File: config.mk
export PLATFORM = ihp-sg13g2
export DESIGN_NAME = id_ex_stage
export DESIGN_NICKNAME = d
export VERILOG_FILES = /design/src/rtl/core_pkg.sv /design/src/rtl/fwd_mux.sv /design/src/rtl/id_ex_stage.sv
export SDC_FILE = /design/constraint.sdc
export NUM_CORES = 1
export LEC_CHECK = 0
export ABC_CLOCK_PERIOD_IN_PS = 2700
export CORE_UTILIZATION = 60
export CTS_CLUSTER_DIAMETER = 200
export DETAILED_ROUTE_END_ITERATION = 12
export DONT_BUFFER_PORTS = 1
export GPL_TIMING_DRIVEN = 0
export HOLD_SLACK_MARGIN = 0.08
export PLACE_DENSITY = 0.86
export SYNTH_ARGS = -nofsm -noshare
export SYNTH_HDL_FRONTEND = slang
export SYNTH_SLANG_ARGS = --single-unit
File: constraint.sdc
create_clock -name clk -period 2.7 [get_ports clk]
set_input_delay 0 -clock clk [delete_from_list [all_inputs] [get_ports clk]]
set_output_delay 0 -clock clk [all_outputs]
set_load 0.01 [all_outputs]
File: src/rtl/core_pkg.sv
// Shared widths, ALU opcodes and register constants for the 16-bit pipelined MIPS core.
package core_pkg;
    localparam int N    = 16;
    localparam int RA_W = 3;

    localparam logic [2:0] OP_ADD = 3'd0;
    localparam logic [2:0] OP_SUB = 3'd1;
    localparam logic [2:0] OP_AND = 3'd2;
    localparam logic [2:0] OP_OR  = 3'd3;
    localparam logic [2:0] OP_XOR = 3'd4;
    localparam logic [2:0] OP_GT  = 3'd5;
    localparam logic [2:0] OP_SHL = 3'd6;
    localparam logic [2:0] OP_SHR = 3'd7;

    localparam logic [RA_W-1:0] R0 = '0;
endpackage

File: src/rtl/fwd_mux.sv
// Operand forwarding select: EX/MEM beats MEM/WB beats the registered register-file value.
module fwd_mux #(
    parameter int N    = core_pkg::N,
    parameter int RA_W = core_pkg::RA_W
) (
    input  logic [RA_W-1:0] src,
    input  logic [N-1:0]    reg_data,
    input  logic            exmem_reg_write,
    input  logic [RA_W-1:0] exmem_rd,
    input  logic [N-1:0]    exmem_result,
    input  logic            memwb_reg_write,
    input  logic [RA_W-1:0] memwb_rd,
    input  logic [N-1:0]    memwb_result,
    output logic [N-1:0]    fwd_data
);
    import core_pkg::*;

    logic hit_exmem;
    logic hit_memwb;

    // r0 is hardwired zero, so a write to it must never be forwarded
    assign hit_exmem = exmem_reg_write && (exmem_rd != R0) && (exmem_rd == src);
    assign hit_memwb = memwb_reg_write && (memwb_rd != R0) && (memwb_rd == src);

    always_comb begin
        fwd_data = reg_data;
        if (hit_exmem) begin
            fwd_data = exmem_result;
        end else if (hit_memwb) begin
            fwd_data = memwb_result;
        end
    end
endmodule

File: src/rtl/id_ex_stage.sv
// ID/EX pipeline register with operand forwarding, load-use stall request and a saturating bubble counter.
module id_ex_stage #(
    parameter int N     = core_pkg::N,
    parameter int RA_W  = core_pkg::RA_W,
    parameter int CNT_W = 16
) (
    input  logic            clk,
    input  logic            rst_n,
    input  logic            stall,
    input  logic            flush,
    input  logic            id_valid,
    input  logic [2:0]      id_opcode,
    input  logic [N-1:0]    id_rs_data,
    input  logic [N-1:0]    id_rt_data,
    input  logic [N-1:0]    id_imm,
    input  logic            id_use_imm,
    input  logic            id_uses_rt,
    input  logic [RA_W-1:0] id_rs,
    input  logic [RA_W-1:0] id_rt,
    input  logic [RA_W-1:0] id_rd,
    input  logic            id_reg_write,
    input  logic            id_mem_read,
    input  logic            id_mem_write,
    input  logic            exmem_reg_write,
    input  logic [RA_W-1:0] exmem_rd,
    input  logic [N-1:0]    exmem_result,
    input  logic            memwb_reg_write,
    input  logic [RA_W-1:0] memwb_rd,
    input  logic [N-1:0]    memwb_result,
    output logic            ex_valid,
    output logic [2:0]      ex_opcode,
    output logic [N-1:0]    ex_a,
    output logic [N-1:0]    ex_b,
    output logic [N-1:0]    ex_store_data,
    output logic [RA_W-1:0] ex_rd,
    output logic            ex_reg_write,
    output logic            ex_mem_read,
    output logic            ex_mem_write,
    output logic            stall_req,
    output logic [CNT_W-1:0] bubble_cnt
);
    import core_pkg::*;

    logic             valid_q,     valid_d;
    logic [2:0]       opcode_q,    opcode_d;
    logic [N-1:0]     rs_data_q,   rs_data_d;
    logic [N-1:0]     rt_data_q,   rt_data_d;
    logic [N-1:0]     imm_q,       imm_d;
    logic             use_imm_q,   use_imm_d;
    logic [RA_W-1:0]  rs_q,        rs_d;
    logic [RA_W-1:0]  rt_q,        rt_d;
    logic [RA_W-1:0]  rd_q,        rd_d;
    logic             reg_write_q, reg_write_d;
    logic             mem_read_q,  mem_read_d;
    logic             mem_write_q, mem_write_d;
    logic [CNT_W-1:0] bubble_cnt_q, bubble_cnt_d;

    logic [N-1:0] fwd_rs;
    logic [N-1:0] fwd_rt;

    assign ex_mem_read = valid_q & mem_read_q;

    assign stall_req = ex_mem_read && (rd_q != R0) && id_valid &&
                       ((id_rs == rd_q) || (id_uses_rt && (id_rt == rd_q)));

    always_comb begin
        valid_d      = valid_q;
        opcode_d     = opcode_q;
        rs_data_d    = rs_data_q;
        rt_data_d    = rt_data_q;
        imm_d        = imm_q;
        use_imm_d    = use_imm_q;
        rs_d         = rs_q;
        rt_d         = rt_q;
        rd_d         = rd_q;
        reg_write_d  = reg_write_q;
        mem_read_d   = mem_read_q;
        mem_write_d  = mem_write_q;
        bubble_cnt_d = bubble_cnt_q;
        if (flush) begin
            valid_d = 1'b0;
        end else if (stall) begin
            valid_d = valid_q;
        end else if (stall_req) begin
            valid_d = 1'b0;
            if (bubble_cnt_q != {CNT_W{1'b1}}) begin
                bubble_cnt_d = bubble_cnt_q + 1'b1;
            end
        end else begin
            valid_d     = id_valid;
            opcode_d    = id_opcode;
            rs_data_d   = id_rs_data;
            rt_data_d   = id_rt_data;
            imm_d       = id_imm;
            use_imm_d   = id_use_imm;
            rs_d        = id_rs;
            rt_d        = id_rt;
            rd_d        = id_rd;
            reg_write_d = id_reg_write;
            mem_read_d  = id_mem_read;
            mem_write_d = id_mem_write;
        end
    end

    always_ff @(posedge clk or negedge rst_n) begin
        if (!rst_n) begin
            valid_q      <= 1'b0;
            opcode_q     <= OP_ADD;
            rs_data_q    <= '0;
            rt_data_q    <= '0;
            imm_q        <= '0;
            use_imm_q    <= 1'b0;
            rs_q         <= R0;
            rt_q         <= R0;
            rd_q         <= R0;
            reg_write_q  <= 1'b0;
            mem_read_q   <= 1'b0;
            mem_write_q  <= 1'b0;
            bubble_cnt_q <= '0;
        end else begin
            valid_q      <= valid_d;
            opcode_q     <= opcode_d;
            rs_data_q    <= rs_data_d;
            rt_data_q    <= rt_data_d;
            imm_q        <= imm_d;
            use_imm_q    <= use_imm_d;
            rs_q         <= rs_d;
            rt_q         <= rt_d;
            rd_q         <= rd_d;
            reg_write_q  <= reg_write_d;
            mem_read_q   <= mem_read_d;
            mem_write_q  <= mem_write_d;
            bubble_cnt_q <= bubble_cnt_d;
        end
    end

    fwd_mux #(.N(N), .RA_W(RA_W)) u_fwd_rs (
        .src             (rs_q),
        .reg_data        (rs_data_q),
        .exmem_reg_write (exmem_reg_write),
        .exmem_rd        (exmem_rd),
        .exmem_result    (exmem_result),
        .memwb_reg_write (memwb_reg_write),
        .memwb_rd        (memwb_rd),
        .memwb_result    (memwb_result),
        .fwd_data        (fwd_rs)
    );

    fwd_mux #(.N(N), .RA_W(RA_W)) u_fwd_rt (
        .src             (rt_q),
        .reg_data        (rt_data_q),
        .exmem_reg_write (exmem_reg_write),
        .exmem_rd        (exmem_rd),
        .exmem_result    (exmem_result),
        .memwb_reg_write (memwb_reg_write),
        .memwb_rd        (memwb_rd),
        .memwb_result    (memwb_result),
        .fwd_data        (fwd_rt)
    );

    assign ex_valid      = valid_q;
    assign ex_opcode     = opcode_q;
    assign ex_a          = fwd_rs;
    assign ex_b          = use_imm_q ? imm_q : fwd_rt;
    assign ex_store_data = fwd_rt;
    assign ex_rd         = rd_q;
    assign ex_reg_write  = valid_q & reg_write_q;
    assign ex_mem_write  = valid_q & mem_write_q;
    assign bubble_cnt    = bubble_cnt_q;
endmodule

# Word-level counts from Yosys, hierarchy flattened
# Index checks and enable logic that the tools add are counted.
# W data, S select, Z words.
dict set report word_totals {
  register_bits 81
  input_bits 110
  output_inout_bits 75
  word_cells 52
}
dict set report op_classes {
  n_reduce_logical 16
  eq_ne 8
  n_mux 8
  n_addsub 1
  bitwise_logic 6
}
# cell n
set ops {}
lappend ops {{$mux W16} 5}
lappend ops {{$eq A3 B3 Y1} 6}
lappend ops {{$add A16 B1 Y16 const B} 1}
lappend ops {{$ne A16 B16 Y1 const B} 1}
lappend ops {{$logic_and A1 B1 Y1} 10}
lappend ops {{$reduce_bool A3 Y1} 3}
lappend ops {{$reduce_and A4 Y1} 1}
lappend ops {{$and A1 B1 Y1} 3}
lappend ops {{$mux W1} 3}
lappend ops {{$not A1 Y1} 3}
lappend ops {{$reduce_and A3 Y1} 1}
lappend ops {{$ne A2 B1 Y1 const B} 1}
lappend ops {{$logic_or A1 B1 Y1} 1}

# Depth between registers and ports, before layout
dict set report logic_depth {
  word_depth 7
  depth_mapped 8
  depth_no_buf 5
}

# Cells and area by module
# A second synthesis with hierarchy kept.
dict set report hier_totals {
  cells_unflattened 506
  area_unflattened_um2 9021.8
}
# mod cells_per_inst area_each_um2 seq_area_each_um2 n_inst
set modules_own_cells {}
lappend modules_own_cells {id_ex_stage 248 6381.2 3968.1 1}
lappend modules_own_cells {fwd_mux 129 1320.3 0.0 2}

# Worst setup path after synthesis
# OpenSTA, ideal clock, no wires.
dict set report synth_path {
  path_type {register -> register}
  startpoint {register rd_q[0], in the netlist ex_rd[0]}
  endpoint {register use_imm_q}
  path_stages_with_launch 8
  path_buffers 2
  setup_time_ns 0.123
  required_time_ns 2.577
  path_slack_ns 1.483
  t_arrival_ns 1.094
  synth_period_minus_slack_ns 1.217
  path_cell_list {dfrbpq_1 -> xnor2_1 -> nand4_1 -> a21o_1 -> nand2_1 -> buf_4 -> buf_8 -> mux2_1}
}
dict set report synth_via {
  elab_chain_len 6
  word_cells_on_any_way 10
  classes_between {eq/ne (2); bitwise (1); reduce/logical (7)}
}
# element line_no
set synth_lines {}
lappend synth_lines {{start, declared} id_ex_stage.sv:52} ;# logic [RA_W-1:0] rd_q, rd_d;
lappend synth_lines {{start signal, assigned} id_ex_stage.sv:129} ;# rd_q <= rd_d;
lappend synth_lines {{$eq A3 B3 Y1 / $reduce_bool A3 Y1 (equally long branches)} {id_ex_stage.sv:64, id_ex_stage.sv:63}}
lappend synth_lines {{$logic_and A1 B1 Y1, on equally long branches} {id_ex_stage.sv:64, id_ex_stage.sv:63}}
lappend synth_lines {{$logic_or A1 B1 Y1 / $logic_and A1 B1 Y1 (equally long branches)} {id_ex_stage.sv:64, id_ex_stage.sv:63}}
lappend synth_lines {{$logic_and A1 B1 Y1 (*)} id_ex_stage.sv:63} ;# assign stall_req = ex_mem_read && (rd_q != R0) && id_valid &&
lappend synth_lines {{$not A1 Y1 (no source line) (*)} --}
lappend synth_lines {{$reduce_and A3 Y1 (no source line) (*)} --}
lappend synth_lines {{end signal, assigned} id_ex_stage.sv:126} ;# use_imm_q <= use_imm_d;
lappend synth_lines {{end, declared} id_ex_stage.sv:49} ;# logic use_imm_q, use_imm_d;
# Mark *: on every way between the ends. The rest lies on a longest branch, timed or not.
# A chain may end at the register's enable or synchronous reset.

# Worst setup path in the final report
dict set report layout_path {
  startpoint {register valid_q, in the netlist ex_valid}
  endpoint {register bubble_cnt_q[4], in the netlist bubble_cnt[4]}
}
dict set report layout_via {
  elab_chain_len 5
}
# element line_no
set layout_lines {}
lappend layout_lines {{start, declared} id_ex_stage.sv:44} ;# logic valid_q, valid_d;
lappend layout_lines {{start signal, assigned} id_ex_stage.sv:121} ;# valid_q <= valid_d;
lappend layout_lines {{$and A1 B1 Y1} id_ex_stage.sv:61} ;# assign ex_mem_read = valid_q & mem_read_q;
lappend layout_lines {{net ex_mem_read} id_ex_stage.sv:37} ;# output logic ex_mem_read,
lappend layout_lines {{$logic_and A1 B1 Y1 (3 in a row)} id_ex_stage.sv:63}
lappend layout_lines {{$reduce_and A4 Y1 (no source line)} --}
lappend layout_lines {{end signal, assigned} id_ex_stage.sv:133} ;# bubble_cnt_q <= bubble_cnt_d;
lappend layout_lines {{end, declared} id_ex_stage.sv:56} ;# logic [CNT_W-1:0] bubble_cnt_q, bubble_cnt_d;
# The timed path passes the listed nets, and every way through them passes these cells.

==> run_results.csv <==
group,metric,value,unit
route,vias,3886,
layout,drive_above_1_share,0.0778,
worst_setup_path,worstPathRequired,2.91,ns
timing,drv_slew,0,
clock_network,clock_latency,0.34,ns
floorplan,dieHeight,153,microns
timing,hold_viol,0,
clock_network,max-clock-path-buffers,2,
timing,rsz0062_at_grt,"no",
route,drt_iter0_drc,310,
layout,final_cells,553,
layout,nets,650,
placement,placed_cell_area,8500,sq um
status,status,"finished, violations left",
worst_setup_path,slowest_stage,"dlygate4sd3_1",
timing,drv_fanout,1,
route,wirelength,21.9,mm
logic_synthesis,synth_nets,523,
logic_synthesis,syn_inst,413,
clock_network,htree_levels,4,
clock_network,clk_pin_slew,0.04,ns
clock_network,clock-root-buffer,"buf_4",
placement,dp.cells,431,
flow_run,maxCapViolations,0,
layout,layout_common_cells,"mux2_1, dfrbpq_1, dlygate4sd3_1, inv_1, buf_1",
placement,place_hpwl,14.8,mm
timing,tightest_slew,0.328,ns
grt,track_usage,0.121,
clock_network,cts_tree,"built",
logic_synthesis,synth_warnings,1,
floorplan,die-width,153,microns
logic_synthesis,yosys.cell_types.count,29,
route,avgRoutedWirePerCell,39.5,microns
route,firstDrtPassIters,5,
timing,fin_ws,0.479,ns
logic_synthesis,synth.avg_cell_area,20.3,sq um
timing,period_share,0.823,
logic_synthesis,syn_area,8370,sq um
grt,grt_pass1_vias,3912,
layout,area_growth,23.0,%
grt,grt_pass1_wl,31.1,mm
logic_synthesis,ys_ff_latch,81,
worst_setup_path,crit_arrival,2.43,ns
logic_synthesis,yosysSeqAreaShare,0.474,
worst_setup_path,worstPathCellList,"and2_1 -> nand4_1 -> dlygate4sd3_1 -> a21oi_2 -> dlygate4sd3_1 -> buf_2 -> buf_1 -> nand3_1 -> xnor2_1",
placement,gp_congestion,0.610,
hold_path,hold_path.class,"in2out",
hold_path,hold_path_depth,1,
route,drc_errors,0,
clock_network,cts_setup_buffers,0,
power,peakVddDrop,3.99,mV
timing,tns,0,ns
clock_network,cts_num_sinks,81,
grt,grt_max_degree,82,
timing,relSlewSlack,0.869,
floorplan,core,13300,sq um
worst_setup_path,critPathLaunchType,"flop",
worst_setup_path,end_kind,"flop",
route,viasPerCell,7.03,
timing,min_period,2.22,ns
floorplan,dieArea,23400,sq um
placement,post-place-ws,0.759,ns
timing,setup_violations,0,
floorplan,initial_utilization,0.627,
floorplan,tapCellCount,0,
hold_path,worstHoldStart,"exmem_result[8]",
hold_path,whs_endpoint,"ex_a[8]",
worst_setup_path,r2r_slack,0.48,ns
clock_network,cts_hold_buf,74,
timing,max_freq,0.450,GHz
worst_setup_path,path_common_cell,"dlygate4sd3_1",
layout,fin_area,10300,sq um
worst_setup_path,max_stage_delay,0.42,ns
power,p_leak,288,nW
placement,portBuffers,0,
worst_setup_path,critPathKind,"reg2reg",
layout,n_antenna_cell,0,
layout,final_common_cell,"mux2_1",
floorplan,ios,185,
power,cellPowerDensity,315,nW/um^2
floorplan,rows,30,
clock_network,cts_buffers,17,
grt,grt_antenna_before_repair,0,
worst_setup_path,r2r-start,"ex_valid",
worst_setup_path,r2r_cells,9,
timing,skew,0.00740,ns
grt,grt-ovfl-total,0,
worst_setup_path,worstReg2RegEnd,"bubble_cnt[4]",
clock_network,cts_resized,0,
worst_setup_path,critPathMaxFanout,8,
status,violations,"fanout limit",
route,antenna_left,0,
## per-stage QoR
step | utilization | hold slack, ns | total power, mW
floorplan | - | 0.0559 | 2.22
global placement | 0.627 | 0.0604 | 2.31
detailed placement | 0.637 | 0.0586 | 2.33
CTS | 0.763 | 0.108 | 3.22
global route | 0.772 | 0.108 | 3.35
finish | 0.772 | 0.105 | 3.24
## cells in the mapped netlist
library cell  instances  area share
nor3_1               18       0.020
nand2b_1              2      0.0022
and2_1                8      0.0087
inv_1                36       0.023
or2_1                 1      0.0011
nand3_1              14       0.015
or3_1                 1      0.0015
buf_2                 5      0.0054
nor2_1                4      0.0035
buf_4                 5      0.0087
nor2b_1               3      0.0033
buf_8                10       0.028
a21o_1                1      0.0015
buf_1                 8      0.0069
mux2_1              112        0.24
a21oi_1               1      0.0011
o21ai_1              16       0.017
xor2_1                6       0.010
buf_16                1      0.0054
and4_1                1      0.0017
xnor2_1              26       0.045
nor3_2                2      0.0039
a22oi_1              33       0.043
nor4_2                2      0.0052
a21oi_2               1      0.0017
nand4_1              11       0.014
and3_1                2      0.0030
dfrbpq_1             81        0.47
nand2_1               2      0.0017
## power breakdown
| part | total, mW | switching, mW | internal [mW] |
|---|---|---|---|
| clock | 0.810 | 0.346 | 0.464 |
| sequential | 1.84 | 0.0690 | 1.77 |
| combinational | 0.587 | 0.279 | 0.307 |
## cell type report
| class | count | area (sq um) |
|---|---|---|
| clock buffer | 17 | 392 |
| multi-input combinational | 267 | 3750 |
| timing repair buffer | 108 | 1460 |
| clock inverter | 15 | 81.6 |
| sequential | 81 | 3970 |
| inverter | 36 | 196 |
| fill | 490 | 3040 |
| buffer | 29 | 457 |
## kinds of logic after synthesis
logic type / after synthesis / share of synthesized area
AOI/OAI and AO/OA: 52 / 0.0645
xor gates and xnor gates: 32 / 0.0555
buffers and inverters: 65 / 0.0781
DFF: 81 / 0.474
muxes: 112 / 0.243
and+or+nand+nor: 71 / 0.0848
## worst max-delay path by stage
stage	startpoint	end
after floorplan	ex_rd[0]	use_imm_q
after global placement	ex_rd[0]	rt_data_q[12]
after detailed placement	ex_rd[1]	rt_data_q[13]
after CTS	rst_n	rs_data_q[11]
after global routing	ex_valid	bubble_cnt[4]
final	ex_valid	bubble_cnt[4]
## flip-flops by register name, indices dropped and copies added, names as in the netlist
signal and flops:
rs_data_q 16, rs_q 3, rt_data_q 16, bubble_cnt 16, ex_valid 1, mem_read_q 1, rt_q 3, reg_write_q 1
imm_q 16, ex_rd 3, mem_write_q 1, use_imm_q 1, ex_opcode 3
## per-layer routing
layer	track usage	wire length, microns
Metal4	0.000780	1160
Metal5	0	37
Metal3	0.183	9610
Metal2	0.316	11100
## worst max-delay path: cells and delay by family, from the launching register on
kind | cells | cell delay [ns]
DFF | 1 | 0.28
AOI/OAI and AO/OA | 1 | 0.09
and+or+nand+nor | 3 | 0.49
buffers and inverters | 4 | 1.09
xor gates and xnor gates | 1 | 0.15
Note: power is estimated with default switching activity, not from simulation.
